`config.mk`:
```
export PLATFORM = asap7
export DESIGN_NAME = fxp8s_pe_ctrl_flat
export DESIGN_NICKNAME = d
export VERILOG_FILES = /design/src/rtl/fxp8s_pe_ctrl_if.sv /design/src/rtl/fxp8s_pe_ctrl.sv /design/src/flat_wrapper.sv
export SDC_FILE = /design/constraint.sdc
export NUM_CORES = 1
export LEC_CHECK = 0
export ABC_CLOCK_PERIOD_IN_PS = 653
export BUFFER_PORTS_ARGS = -buffer_cell BUFx2_ASAP7_75t_R
export CORE_MARGIN = 1
export CORE_UTILIZATION = 60
export CORNER = WC
export DETAILED_ROUTE_END_ITERATION = 8
export HOLD_SLACK_MARGIN = 6.0
export PLACE_DENSITY = 0.87
export SLEW_MARGIN = 5
export SYNTH_ARGS = -nofsm -noshare
export SYNTH_HDL_FRONTEND = slang
export SYNTH_SLANG_ARGS = --single-unit
```
`constraint.sdc`:
```
# times in ps, capacitances in fF
create_clock -name clk -period 653 [get_ports clk]
set_clock_uncertainty 10 [all_clocks]
set_input_delay 65.3 -clock clk [delete_from_list [all_inputs] [get_ports clk]]
set_output_delay 65.3 -clock clk [all_outputs]
set_load 2 [all_outputs]
```
`src/rtl/fxp8s_pe_ctrl_if.sv`:
```
// Bundle of the control, operand-stream, result-stream and PE-row signals
// of the fxp8s PE sequencer.
//   master : the sequencer side (drives busy/done/s_ready/res_*/pe_* outputs)
//   slave  : the environment side (job source, operand source, result sink, PE row)
// Ports:
//   start, cfg_len        job request and column count K
//   busy, done            job status
//   s_valid/s_ready/s_data        operand stream (fxp8s, 2's complement)
//   res_valid/res_ready/res_data  result stream (one word per PE, PE 0 first)
//   pe_rstn, pe_in_row, pe_en_in, pe_in_data  PE row input side
//   pe_en_out, pe_out_data                    shared PE result bus
interface fxp8s_pe_ctrl_if #(
  parameter int N     = 4,
  parameter int LEN_W = 8
);
  logic                    start;
  logic [LEN_W-1:0]        cfg_len;
  logic                    busy;
  logic                    done;
  logic                    s_valid;
  logic                    s_ready;
  logic signed [7:0]       s_data;
  logic                    res_valid;
  logic                    res_ready;
  logic signed [7:0]       res_data;
  logic                    pe_rstn;
  logic                    pe_in_row;
  logic [N-1:0]            pe_en_in;
  logic signed [7:0]       pe_in_data;
  logic [N-1:0]            pe_en_out;
  logic signed [7:0]       pe_out_data;

  modport master (
    input  start, cfg_len, s_valid, s_data, res_ready, pe_out_data,
    output busy, done, s_ready, res_valid, res_data,
           pe_rstn, pe_in_row, pe_en_in, pe_in_data, pe_en_out
  );

  modport slave (
    output start, cfg_len, s_valid, s_data, res_ready, pe_out_data,
    input  busy, done, s_ready, res_valid, res_data,
           pe_rstn, pe_in_row, pe_en_in, pe_in_data, pe_en_out
  );
endinterface

```
`src/rtl/fxp8s_pe_ctrl.sv`:
```
// Sequencer for a row of N fxp8s processing elements sharing one result bus.
// A job clears the PEs, loads DEPTH operand words into each PE (PE 0 first),
// broadcasts K column operands, waits out the PE pipeline and then reads each
// PE accumulator over the shared bus onto the result stream.
// Ports:
//   clk   rising-edge clock
//   rstn  synchronous active-low reset
//   bus   fxp8s_pe_ctrl_if.master (job control, operand stream, result
//         stream, PE row control and shared PE result bus)
module fxp8s_pe_ctrl #(
  parameter int N       = 4,
  parameter int DEPTH   = 3,
  parameter int MUL_LAT = 1,
  parameter int LEN_W   = 8
) (
  input  logic                   clk,
  input  logic                   rstn,
  fxp8s_pe_ctrl_if.master        bus
);
  localparam int PE_W = (N > 1) ? $clog2(N) : 1;
  localparam int WC_W = (DEPTH > 1) ? $clog2(DEPTH) : 1;
  localparam int DRN  = MUL_LAT + 2;  // input register + multiplier + accumulator
  localparam int DR_W = $clog2(DRN + 1);

  typedef enum logic [2:0] {
    S_IDLE, S_CLR, S_LOAD, S_STREAM, S_DRAIN, S_RD_DRV, S_RD_WAIT, S_DONE
  } state_t;

  state_t             r_state;
  state_t             w_state_nxt;
  logic [PE_W-1:0]    r_pe_idx;
  logic [PE_W-1:0]    r_rd_idx;
  logic [PE_W-1:0]    w_rd_nxt;
  logic [WC_W-1:0]    r_word_cnt;
  logic [LEN_W-1:0]   r_k;
  logic [LEN_W-1:0]   r_col_cnt;
  logic [DR_W-1:0]    r_drn_cnt;
  logic               r_busy;
  logic               r_done;
  logic               r_s_ready;
  logic               r_in_row;
  logic               r_res_valid;
  logic signed [7:0]  r_res_data;
  logic [N-1:0]       r_en_out;
  logic               w_hs;
  logic               w_last_row;
  logic [N-1:0]       w_row_sel;

  assign w_hs       = bus.s_valid & r_s_ready;
  assign w_last_row = (r_pe_idx == PE_W'(N - 1)) && (r_word_cnt == WC_W'(DEPTH - 1));
  assign w_row_sel  = N'(1) << r_pe_idx;

  // PE input side follows the handshake combinationally, so each accepted
  // word produces exactly one enable pulse and a gap produces none.
  assign bus.pe_rstn    = rstn & (r_state != S_CLR);
  assign bus.pe_in_row  = r_in_row;
  assign bus.pe_en_in   = !w_hs ? '0 : ((r_state == S_LOAD) ? w_row_sel : '1);
  assign bus.pe_in_data = w_hs ? bus.s_data : '0;
  assign bus.pe_en_out  = r_en_out;
  assign bus.busy       = r_busy;
  assign bus.done       = r_done;
  assign bus.s_ready    = r_s_ready;
  assign bus.res_valid  = r_res_valid;
  assign bus.res_data   = r_res_data;

  always_ff @(posedge clk) begin
    if (!rstn) r_state <= S_IDLE;
    else       r_state <= w_state_nxt;
  end

  always_comb begin
    w_state_nxt = r_state;
    w_rd_nxt    = r_rd_idx;
    case (r_state)
      S_IDLE:   if (bus.start) w_state_nxt = S_CLR;
      S_CLR:    w_state_nxt = S_LOAD;
      S_LOAD:   if (w_hs && w_last_row) w_state_nxt = (r_k != '0) ? S_STREAM : S_DRAIN;
      S_STREAM: if (w_hs && (r_col_cnt == r_k - LEN_W'(1))) w_state_nxt = S_DRAIN;
      S_DRAIN: begin
        if (r_drn_cnt == DR_W'(DRN - 1)) begin
          w_state_nxt = S_RD_DRV;
          w_rd_nxt    = '0;
        end
      end
      S_RD_DRV: w_state_nxt = S_RD_WAIT;
      // res_valid is always high in RD_WAIT, so res_ready alone is the handshake.
      S_RD_WAIT: begin
        if (bus.res_ready) begin
          if (r_rd_idx == PE_W'(N - 1)) begin
            w_state_nxt = S_DONE;
          end else begin
            w_state_nxt = S_RD_DRV;
            w_rd_nxt    = r_rd_idx + PE_W'(1);
          end
        end
      end
      S_DONE:   w_state_nxt = S_IDLE;
      default:  w_state_nxt = S_IDLE;
    endcase
  end

  // Status outputs are registered from the next state so they line up with
  // the state they describe.
  always_ff @(posedge clk) begin
    if (!rstn) begin
      r_busy      <= 1'b0;
      r_done      <= 1'b0;
      r_s_ready   <= 1'b0;
      r_in_row    <= 1'b0;
      r_res_valid <= 1'b0;
      r_res_data  <= '0;
      r_en_out    <= '0;
      r_rd_idx    <= '0;
      r_pe_idx    <= '0;
      r_word_cnt  <= '0;
      r_k         <= '0;
      r_col_cnt   <= '0;
      r_drn_cnt   <= '0;
    end else begin
      r_busy    <= (w_state_nxt != S_IDLE);
      r_done    <= (w_state_nxt == S_DONE);
      r_s_ready <= (w_state_nxt == S_LOAD) || (w_state_nxt == S_STREAM);
      r_in_row  <= (w_state_nxt == S_LOAD);
      r_rd_idx  <= w_rd_nxt;
      r_en_out  <= (w_state_nxt == S_RD_DRV) ? (N'(1) << w_rd_nxt) : '0;

      if ((r_state == S_IDLE) && bus.start) r_k <= bus.cfg_len;

      if (r_state == S_CLR) begin
        r_pe_idx   <= '0;
        r_word_cnt <= '0;
        r_col_cnt  <= '0;
        r_drn_cnt  <= '0;
      end

      if ((r_state == S_LOAD) && w_hs) begin
        if (r_word_cnt == WC_W'(DEPTH - 1)) begin
          r_word_cnt <= '0;
          r_pe_idx   <= r_pe_idx + PE_W'(1);
        end else begin
          r_word_cnt <= r_word_cnt + WC_W'(1);
        end
      end

      if ((r_state == S_STREAM) && w_hs) r_col_cnt <= r_col_cnt + LEN_W'(1);
      if (r_state == S_DRAIN)            r_drn_cnt <= r_drn_cnt + DR_W'(1);

      // The selected PE drives the bus during RD_DRV; capture it at the end
      // of that cycle and hold until the consumer takes it.
      if (r_state == S_RD_DRV) begin
        r_res_data  <= bus.pe_out_data;
        r_res_valid <= 1'b1;
      end else if ((r_state == S_RD_WAIT) && bus.res_ready) begin
        r_res_valid <= 1'b0;
      end
    end
  end
endmodule

```
`src/flat_wrapper.sv`:
```
// flat-port wrapper written by rule: the top's interface ports become plain ports
module fxp8s_pe_ctrl_flat 
#(
  parameter int N       = 4,
  parameter int DEPTH   = 3,
  parameter int MUL_LAT = 1,
  parameter int LEN_W   = 8
)
  (clk, rstn, bus_start, bus_cfg_len, bus_s_valid, bus_s_data, bus_res_ready, bus_pe_out_data, bus_busy, bus_done, bus_s_ready, bus_res_valid, bus_res_data, bus_pe_rstn, bus_pe_in_row, bus_pe_en_in, bus_pe_in_data, bus_pe_en_out);
  fxp8s_pe_ctrl_if #(.N(N), .LEN_W(LEN_W)) bus_i ();
  input  logic clk;
  input  logic rstn;
  input wire logic [$bits(bus_i.start)-1:0] bus_start;
  input wire logic [$bits(bus_i.cfg_len)-1:0] bus_cfg_len;
  input wire logic [$bits(bus_i.s_valid)-1:0] bus_s_valid;
  input wire logic [$bits(bus_i.s_data)-1:0] bus_s_data;
  input wire logic [$bits(bus_i.res_ready)-1:0] bus_res_ready;
  input wire logic [$bits(bus_i.pe_out_data)-1:0] bus_pe_out_data;
  output wire logic [$bits(bus_i.busy)-1:0] bus_busy;
  output wire logic [$bits(bus_i.done)-1:0] bus_done;
  output wire logic [$bits(bus_i.s_ready)-1:0] bus_s_ready;
  output wire logic [$bits(bus_i.res_valid)-1:0] bus_res_valid;
  output wire logic [$bits(bus_i.res_data)-1:0] bus_res_data;
  output wire logic [$bits(bus_i.pe_rstn)-1:0] bus_pe_rstn;
  output wire logic [$bits(bus_i.pe_in_row)-1:0] bus_pe_in_row;
  output wire logic [$bits(bus_i.pe_en_in)-1:0] bus_pe_en_in;
  output wire logic [$bits(bus_i.pe_in_data)-1:0] bus_pe_in_data;
  output wire logic [$bits(bus_i.pe_en_out)-1:0] bus_pe_en_out;
  assign bus_i.start = bus_start;
  assign bus_i.cfg_len = bus_cfg_len;
  assign bus_i.s_valid = bus_s_valid;
  assign bus_i.s_data = bus_s_data;
  assign bus_i.res_ready = bus_res_ready;
  assign bus_i.pe_out_data = bus_pe_out_data;
  assign bus_busy = bus_i.busy;
  assign bus_done = bus_i.done;
  assign bus_s_ready = bus_i.s_ready;
  assign bus_res_valid = bus_i.res_valid;
  assign bus_res_data = bus_i.res_data;
  assign bus_pe_rstn = bus_i.pe_rstn;
  assign bus_pe_in_row = bus_i.pe_in_row;
  assign bus_pe_en_in = bus_i.pe_en_in;
  assign bus_pe_in_data = bus_i.pe_in_data;
  assign bus_pe_en_out = bus_i.pe_en_out;
  fxp8s_pe_ctrl #(.N(N), .DEPTH(DEPTH), .MUL_LAT(MUL_LAT), .LEN_W(LEN_W)) u_core (.clk(clk), .rstn(rstn), .bus(bus_i));
endmodule
```
==> reports/results.ini, run 1 <==
[routing]
viasPerCell = 6.701
postRouteWirelength_um = 678
wl_per_cell_um = 1.622
num_vias = 2801
ant_nets = 0
dr.pass1.iters = 4
initialDrtViolationCount = 52
drc = 0

[worst_setup_path]
cp_max_fo = 11
end_kind = primary output
crit_family = flip-flops
crit_path_cell_trace = INVx1, OR3x1, AND2x2, BUFx2
cp.arrival_ps = 450
start_kind = flop
slowest_delay_ps = 144
cp.required_ps = 578
crit_type = flop to primary output
path_buf_inv = 2
critPathSlowestCell = DFFHQNx1
reg2reg_slack_ps = 171

[finish]
layout.nets = 390
synthToLayoutAreaGrowth_pct = 14.93
most-common-layout-cells = BUFx2, DFFHQNx1, INVx1, AND3x1, NAND2x1
multi_input_area_sq_um = 19.92
regArea_sq_um = 12.83
fillCellCount = 306
drive_gt1_share_pct = 44.75
n_antenna_cell = 0
final_common_cell = BUFx2

[floorplan]
dieWidth_um = 9.894
io_pins = 59
die_h_um = 9.894
start_util_pct = 63.18
die_area_sq_um = 97.89
core_sq_um = 59.19
num_rows = 28

[global_route]
track_usage_pct = 8.659
grt_start_max_net_pins = 30
grt_pass1_vias = 2686
gr-total-overflow = 0
grt_pass1_wl_mm = 1.121

[power]
peakVddDrop_uv = 1415
cellPowerDensity_nw_per_um2 = 3496
p_leak_uw = 0.5894

[synthesis]
async_reset_ff_share_pct = 0
yosysSeqAreaShare_pct = 34.31
syn-cell-area_sq_um = 37.40
synth.distinct_cells = 37
synth.area.top_cells = DFFHQNx1, OA211x2, OA21x2
synth_top_cell_by_area = DFFHQNx1
ys_ff_latch = 44
yosys_warnings = 1
ys_dominant_reg_cell = DFFHQNx1
syn_nets = 341
syn_inst = 312
synth_top_area_share_pct = 34.31
synth.avg_cell_area_sq_um = 0.1199

[sta]
grt_setup_unrepaired = false
relSlewSlack_pct = 34.33
slew_viol_final = 0
setup_viol = 0
hold_violations = 0
tns_ps = 0
max_freq_ghz = 1.902
finalCriticalPeriod_ps = 525.7
worstMarginPinSlew_ps = 210.1
min_period_over_period_pct = 80.51
fin_ws_ps = 127.3

[placement]
dp_worst_setup_slack_ps = 190.0
hpwl_um = 504.5
port_buffers = 58
gp_congestion = 0.5462

[run]
drv_cap = 0

[clocking]
cts_tree = built
cts_buffers = 5
cts_resized = 0
clk_pin_slew_ps = 71
clockBufferDepth = 2
clock-sinks = 44
h-tree-depth = 2
cts-root-buf = BUFx2
clk_latency_ps = 87
postCtsSetupRepairBufs = 0

[min_path]
min_path_type = primary input to flop

[outcome]
status = completed

-- cell type report --
type / count / area share [%]
inverter: 40 / 4.172
multi-input combinational: 195 / 46.34
sequential: 44 / 29.85
clock buffer: 7 / 2.883
clock inverter: 1 / 0.2374
timing repair buffer: 75 / 12.72
tap: 56 / 3.799
-- report_power, final --
| part | total [uW] | internal [uW] | switching (uW) |
|---|---|---|---|
| Clock | 53.2 | 31.1 | 22.1 |
| Combinational | 28.8 | 15.1 | 13.3 |
| Sequential | 68.3 | 65.3 | 2.86 |
| Total | 150 | 111 | 38.2 |
-- cells by family after synthesis --
group / after synthesis / synth area share [%]
simple gates: 119 / 30.25
compound gates: 68 / 19.57
xor+xnor: 8 / 3.431
flops: 44 / 34.31
buf+inv: 73 / 12.44
-- worst min-delay path, cell delays in order --
cell and delay (ps):
BUFx2 23, BUFx2 26, OA211x2 46
-- what timing repair did --
| item | 4_1_cts | 5_1_grt |
|---|---|---|
| setup endpoints to repair | 0 | 0 |
| endpoints found under the hold margin | 13 | 2 |
| hold buffers | 13 | 2 |
-- path summary, 6_finish.rpt --
kind,startpoint,endpoint,cells past startpoint
worst max-delay path,u_core.r_state[1]$_SDFF_PN0_,bus_pe_rstn,4
worst min-delay path,bus_pe_out_data[5],u_core.bus.res_data[5]$_SDFFE_PN0P_,3
worst max register to register,u_core.r_k[1]$_SDFFE_PN0P_,u_core.bus.s_ready$_SDFF_PN0_,6
worst min register to register,u_core.bus.res_valid$_SDFFE_PN0P_,u_core.bus.res_valid$_SDFFE_PN0P_,2
-- cells in the mapped netlist (2+ instances only) --
cell type   n
AND2x2     18
OA21x2     19
AND5x1      2
OR3x1       9
DFFHQNx1   44
XNOR2x2     4
AOI21x1     3
AND2x4      2
AO21x1     18
AOI211x1    2
BUFx2      26
NOR2x1     13
INVx2       3
INVx1      37
AND3x1     22
OR4x2       2
NAND2x1    21
OR4x1       7
BUFx3       3
OAI21x1     5
XOR2x2      4
BUFx6f      3
OR2x2       3
OA211x2    18
AND4x1     12
-- flip-flops by register name, indices dropped and copies added, names as in the netlist --
signal and flops:
u_core.bus.busy 1, u_core.bus.done 1, u_core.bus.pe_en_out 4, u_core.bus.pe_in_row 1, u_core.bus.res_data 8, u_core.bus.res_valid 1
u_core.bus.s_ready 1, u_core.r_col_cnt 8, u_core.r_drn_cnt 2, u_core.r_k 8, u_core.r_pe_idx 2, u_core.r_rd_idx 2
u_core.r_state 3, u_core.r_word_cnt 2
-- metal layers --
| metal | global-route usage, % | vias up | wire (um) |
|---|---|---|---|
| M1 | - | 1139 | - |
| M2 | 17.70 | 1439 | 239 |
| M3 | 17.62 | 172 | 332 |
| M4 | 2.728 | 51 | 62 |
| M5 | 4.220 | 0 | 44 |
| M6 | 0 | 0 | 0 |
| M7 | 0 | - | 0 |
-- stage by stage --
| stage | instances | cell area (sq um) | power (uW) | util, % | hold slack, ps |
|---|---|---|---|---|---|
| 2_1_floorplan | 312 | 37.40 | 95.72 | - | 80.15 |
| 3_3_place_gp | 395 | 40.55 | 97.72 | 68.50 | 92.32 |
| 3_5_place_dp | 395 | 40.55 | 98.21 | 68.50 | 97.85 |
| 4_1_cts | 416 | 42.84 | 150.3 | 72.36 | 6.703 |
| 5_1_grt | 418 | 42.98 | 154.0 | 72.61 | 23.23 |
| 6_report | 418 | 42.98 | 150.3 | 72.61 | 31.38 |
Power figures use the tool's default switching activity.
==> run 2: changes to the inputs <==
Settings changed: ABC_CLOCK_PERIOD_IN_PS 653 to 476, CORE_UTILIZATION 60 to 50, PLACE_DENSITY 0.87 to 0.78.
Clock period 653 ps to 476 ps, I/O delays scaled along.
==> run 2 against run 1 <==
Net effect:
- worst hold slack worse by 15 ps
- register-to-register slack worse by 150 ps
- combinational power up 48%
- non-clock buffer count up 14
- count of clock-buffer cells in the layout unchanged
- critical path depth up 2
- sequential cell count unchanged
- largest cell class unchanged
- largest power group unchanged
==> reports/results.ini, run 2 (synthesized netlist as in run 1, its figures left out) <==
[run]
drv_cap = 0  ; unchanged

[finish]
n_antenna_cell = 0  ; unchanged
final_cell_area_sq_um = 43.96  ; +2.3%
final_common_cell = BUFx2
fin_util_pct = 61.17  ; -11 points
drive_gt1_share_pct = 46.81  ; +2.1 points
fillCellCount = 373  ; +22%
most-common-layout-cells = BUFx2, DFFHQNx1, INVx1, AND3x1, NAND2x1
synthToLayoutAreaGrowth_pct = 17.54
layout.nets = 404  ; +3.6%

[routing]
wl_m4_um = 60  ; -3.2%
wl_m3_um = 310  ; -6.6%
num_vias = 2799  ; -0.071%
wl_per_cell_um = 1.516  ; -6.5%
dr.pass1.iters = 4  ; unchanged
initialDrtViolationCount = 69  ; +33%
postRouteWirelength_um = 664  ; -2.1%
ant_nets = 0  ; unchanged
drt-m2-wl_um = 253  ; +5.9%
drc = 0  ; unchanged
viasPerCell = 6.390  ; -4.6%

[global_route]
grt_util_m3_pct = 14.77  ; -2.8 points
m4_usage_pct = 2.633  ; -0.096 points
gr-total-overflow = 0  ; unchanged
grt_pass1_wl_mm = 1.113  ; -0.71%
grt_busiest_layer = M2
grt_pass1_vias = 2652  ; -1.3%
track_usage_pct = 7.529  ; -1.1 points
grt_start_max_net_pins = 41  ; +37%
m2_usage_pct = 16.00  ; -1.7 points

[clocking]
clk_pin_slew_ps = 66  ; -5 ps
h-tree-depth = 2  ; unchanged
clk_latency_ps = 85  ; -2 ps
cts_tree = built
clock-sinks = 44  ; unchanged
clockBufferDepth = 2  ; unchanged
cts_buffers = 5  ; unchanged
cts-root-buf = BUFx2

[worst_setup_path]
cp.required_ps = 418  ; -159 ps
end_kind = primary output
crit_type = flop to primary output
cp.arrival_ps = 403  ; -47 ps
cp_max_fo = 5  ; -6
start_kind = flop

[sta]
tns_ps = 0  ; unchanged
slew_viol_final = 0  ; unchanged
worstMarginPinSlew_ps = 209.1  ; -1.037 ps
max_freq_ghz = 2.170
relSlewSlack_pct = 34.65  ; +0.32 points
setup_viol = 0  ; unchanged
whs_ps = 16.57  ; -14.81 ps
finalCriticalPeriod_ps = 460.8
min_period_over_period_pct = 96.81
hold_violations = 0  ; unchanged

[floorplan]
io_pins = 59  ; unchanged
num_rows = 31  ; +11%
start_util_pct = 52.04  ; -11 points
core_sq_um = 71.86  ; +21%
die_area_sq_um = 113.4  ; +16%
dieWidth_um = 10.65  ; +7.6%
die_h_um = 10.65  ; +7.6%

[placement]
port_buffers = 58  ; unchanged
placed_area_sq_um = 41.54  ; +2.4%
gp_congestion = 0.5713  ; +4.6%
hpwl_um = 507.6  ; +0.61%

[power]
p_leak_uw = 0.6043  ; +2.5%
peakVddDrop_uv = 1904  ; +35%
p_total_uw = 195.8  ; +30%
cellPowerDensity_nw_per_um2 = 4455  ; +27%

[min_path]
min_path_type = primary input to flop

[outcome]
status = completed

run 2: metrics by stage:
stage,setup WS [ps],cells
final,15.17,438
after global placement,44.66,412
after floorplan,50.29,312
after global routing,-0.1961,438
after detailed placement,41.86,412
after CTS,7.157,437
run 2: final timing paths:
path,startpoint,end,slack [ps],cells past startpoint
max,u_core.r_state[2]$_SDFF_PN0_,bus_pe_en_in[2],15,6
min,bus_pe_out_data[3],u_core.bus.res_data[3]$_SDFFE_PN0P_,17,3
max reg2reg,u_core.r_state[1]$_SDFF_PN0_,u_core.bus.pe_en_out[2]$_SDFF_PN0_,24,6
min reg2reg,u_core.bus.res_valid$_SDFFE_PN0P_,u_core.bus.res_valid$_SDFFE_PN0P_,91,2
run 2: what timing repair did:
action,4_1_cts,5_1_grt
hold buffers,16,0
gates resized for setup,0,1
hold endpoints to repair,16,0
setup endpoints to repair,1,4
setup buffers,1,1
cloned,0,0
run 2: metal layers:
layer / up-vias / share of wire (%)
M3: 170 / 47
M6: 0 / 0
M1: 1167 / -
M5: 0 / 5.9
M2: 1415 / 38
M7: - / 0
M4: 47 / 9.0
run 2: layout make-up:
type / count / area [sq um] / share of cell area, %
Clock buffer: 7 / 1.006 / 2.289
Clock inverter: 1 / 0.07290 / 0.1658
Inverter: 40 / 1.793 / 4.080
Multi-Input combinational cell: 195 / 19.92 / 45.31
Sequential cell: 44 / 12.83 / 29.19
Tap cell: 62 / 1.808 / 4.113
Timing Repair Buffer: 89 / 6.532 / 14.86
run 2: critical path, stage by stage (launching register included):
cell,delay (ps)
DFFHQNx1,98
BUFx3,41
NAND2x2,21
OR2x4,60
AO21x1,36
AND2x2,30
BUFx2,32
run 2: power breakdown:
group          switching (uW)  total, uW  leakage (uW)  internal [uW]
clock network            28.8       61.5        0.0199           32.6
logic                    19.9       42.5         0.471           22.1
registers                2.26       91.9         0.114           89.5
==> run 3: changes to the inputs <==
Settings changed: BUFFER_PORTS_ARGS -buffer_cell BUFx2_ASAP7_75t_R to default, CORE_UTILIZATION 50 to 57, DONT_BUFFER_PORTS from default to 1.
==> run 3 against run 2 <==
Net effect:
- maximum frequency grew 2.2%
- combinational power shrank 7.8%
- critical path depth is the same
- register-to-register slack is essentially flat
- critical endpoint is now u_core.r_col_cnt[7]$_SDFFE_PN0P_
==> reports/results.ini, run 3 (synthesized netlist as in run 1, its figures left out) <==
[outcome]
status = completed

[placement]
dp_cells = 349  ; -15%
port_buffers = 0  ; -100%
hpwl_um = 468.9  ; -7.6%
dp_worst_setup_slack_ps = 36.77  ; -5.092 ps
gp_congestion = 0.5596  ; -2.0%

[clocking]
postCtsSetupRepairBufs = 0  ; -1
cts_buffers = 5  ; unchanged
cts-root-buf = BUFx2
clockBufferDepth = 2  ; unchanged
cts_tree = built
clk_latency_ps = 82  ; -3 ps
h-tree-depth = 2  ; unchanged
clk_pin_slew_ps = 60  ; -6 ps
cts_resized = 0  ; unchanged
clock-sinks = 44  ; unchanged

[worst_setup_path]
end_kind = flop
cp_max_fo = 6  ; +1
reg2reg_slack_ps = 25  ; about the same
cp.required_ps = 526  ; +108 ps
crit_type = flop to flop
cp.arrival_ps = 501  ; +98 ps
start_kind = flop

[finish]
layout.cells.non_filler = 390  ; -11%
fillCellCount = 332  ; -11%
most-common-layout-cells = BUFx2, DFFHQNx1, INVx1, AND3x1, NAND2x1
multi_input_area_sq_um = 19.92  ; unchanged
final_common_cell = BUFx2
n_antenna_cell = 0  ; unchanged
drive_gt1_share_pct = 39.76  ; -7.0 points
regArea_sq_um = 12.83  ; unchanged
synthToLayoutAreaGrowth_pct = 8.303
layout.nets = 360  ; -11%

[routing]
initialDrtViolationCount = 40  ; -42%
wl_per_cell_um = 1.692  ; +12%
ant_nets = 0  ; unchanged
viasPerCell = 6.864  ; +7.4%
num_vias = 2677  ; -4.4%
dr.pass1.iters = 4  ; unchanged
postRouteWirelength_um = 660  ; -0.60%
drc = 0  ; unchanged

[floorplan]
die_area_sq_um = 102.0  ; -10%
dieWidth_um = 10.10  ; -5.1%
die_h_um = 10.10  ; -5.1%
start_util_pct = 59.36  ; +7.3 points
io_pins = 59  ; unchanged
core_sq_um = 63.00  ; -12%
num_rows = 29  ; -6.5%

[sta]
fin_ws_ps = 24.94  ; +9.765 ps
slew_viol_final = 0  ; unchanged
min_period_over_period_pct = 94.76  ; -2.1 points
setup_viol = 0  ; unchanged
finalCriticalPeriod_ps = 451.1  ; -9.765 ps
worstMarginPinSlew_ps = 213.7  ; +4.589 ps
tns_ps = 0  ; unchanged
grt_setup_unrepaired = false
max_freq_ghz = 2.217  ; +2.2%
relSlewSlack_pct = 33.22  ; -1.4 points
hold_violations = 0  ; unchanged

[run]
drv_cap = 0  ; unchanged

[global_route]
grt_pass1_wl_mm = 1.076  ; -3.3%
gr-total-overflow = 0  ; unchanged
grt_start_max_net_pins = 41  ; unchanged
grt_pass1_vias = 2525  ; -4.8%
track_usage_pct = 8.124  ; +0.59 points

[min_path]
min_path_type = primary input to flop

[power]
p_total_uw = 187.6  ; -4.2%
p_leak_uw = 0.5364  ; -11%
peakVddDrop_uv = 2422  ; +27%
cellPowerDensity_nw_per_um2 = 4632  ; +4.0%

-- run 3: changes by cell type in the layout (fill, tap and decap cells not counted) --
cell    previous run  this run
BUFx10             1         0
BUFx3              3         0
BUFx2             91        51
INVx3              1         0
BUFx4f             0         1
-- run 3: repair_timing --
item / in CTS / in global routing
hold buffers: 32 / 1
endpoints found under the hold margin: 43 / 1
endpoints found under the setup margin: 0 / 0
-- run 3: path summary, 6_finish.rpt --
check,startpoint,endpoint,depth (start not counted)
setup / recovery,u_core.r_state[0]$_SDFF_PN0_,u_core.r_col_cnt[7]$_SDFFE_PN0P_,6
hold / removal,bus_s_valid,u_core.r_word_cnt[1]$_SDFFE_PN0P_,3
setup reg to reg,u_core.r_state[0]$_SDFF_PN0_,u_core.r_col_cnt[7]$_SDFFE_PN0P_,6
hold reg to reg,u_core.bus.res_valid$_SDFFE_PN0P_,u_core.bus.res_valid$_SDFFE_PN0P_,2
-- run 3: layer usage --
metal  part of all wire [%]  global-route usage, %  routed length (um)
M7                        0                      0                   0
M6                        0                      0                   0
M5                      5.3                  2.874                  35
M4                       11                  3.204                  71
M3                       47                  15.99                 309
M2                       37                  17.58                 243
-- run 3: critical path, stage by stage, from the launching register on --
cell      delay [ps]
DFFHQNx1         125
OR2x6             61
OR4x2             92
OR5x1             87
INVx2             19
NAND2x1           16
AOI21x1           19
-- run 3: power by group --
group | leakage, uW | total [uW] | switching [uW] | internal [uW]
clock | 0.0174 | 56.6 | 27.2 | 29.4
combinational | 0.405 | 39.2 | 19.2 | 19.6
sequential | 0.114 | 91.8 | 2.18 | 89.5
total | 0.536 | 188 | 48.5 | 139
-- run 3: metrics by stage --
stage	utilization (%)	hold slack [ps]	instance area (sq um)
after floorplan	-	62.45	37.40
after global placement	58.90	44.29	37.11
after detailed placement	58.90	44.48	37.11
after CTS	64.18	6.486	40.43
after global routing	64.29	10.81	40.50
final	64.29	17.70	40.50
-- run 3: area by class of cell --
cell class,instances,share of cell area [%]
Multi-Input combinational cell,195,49.17
Sequential cell,44,31.68
Timing Repair Buffer,45,8.099
Inverter,40,4.428
Tap cell,58,4.176
Clock buffer,8,2.448
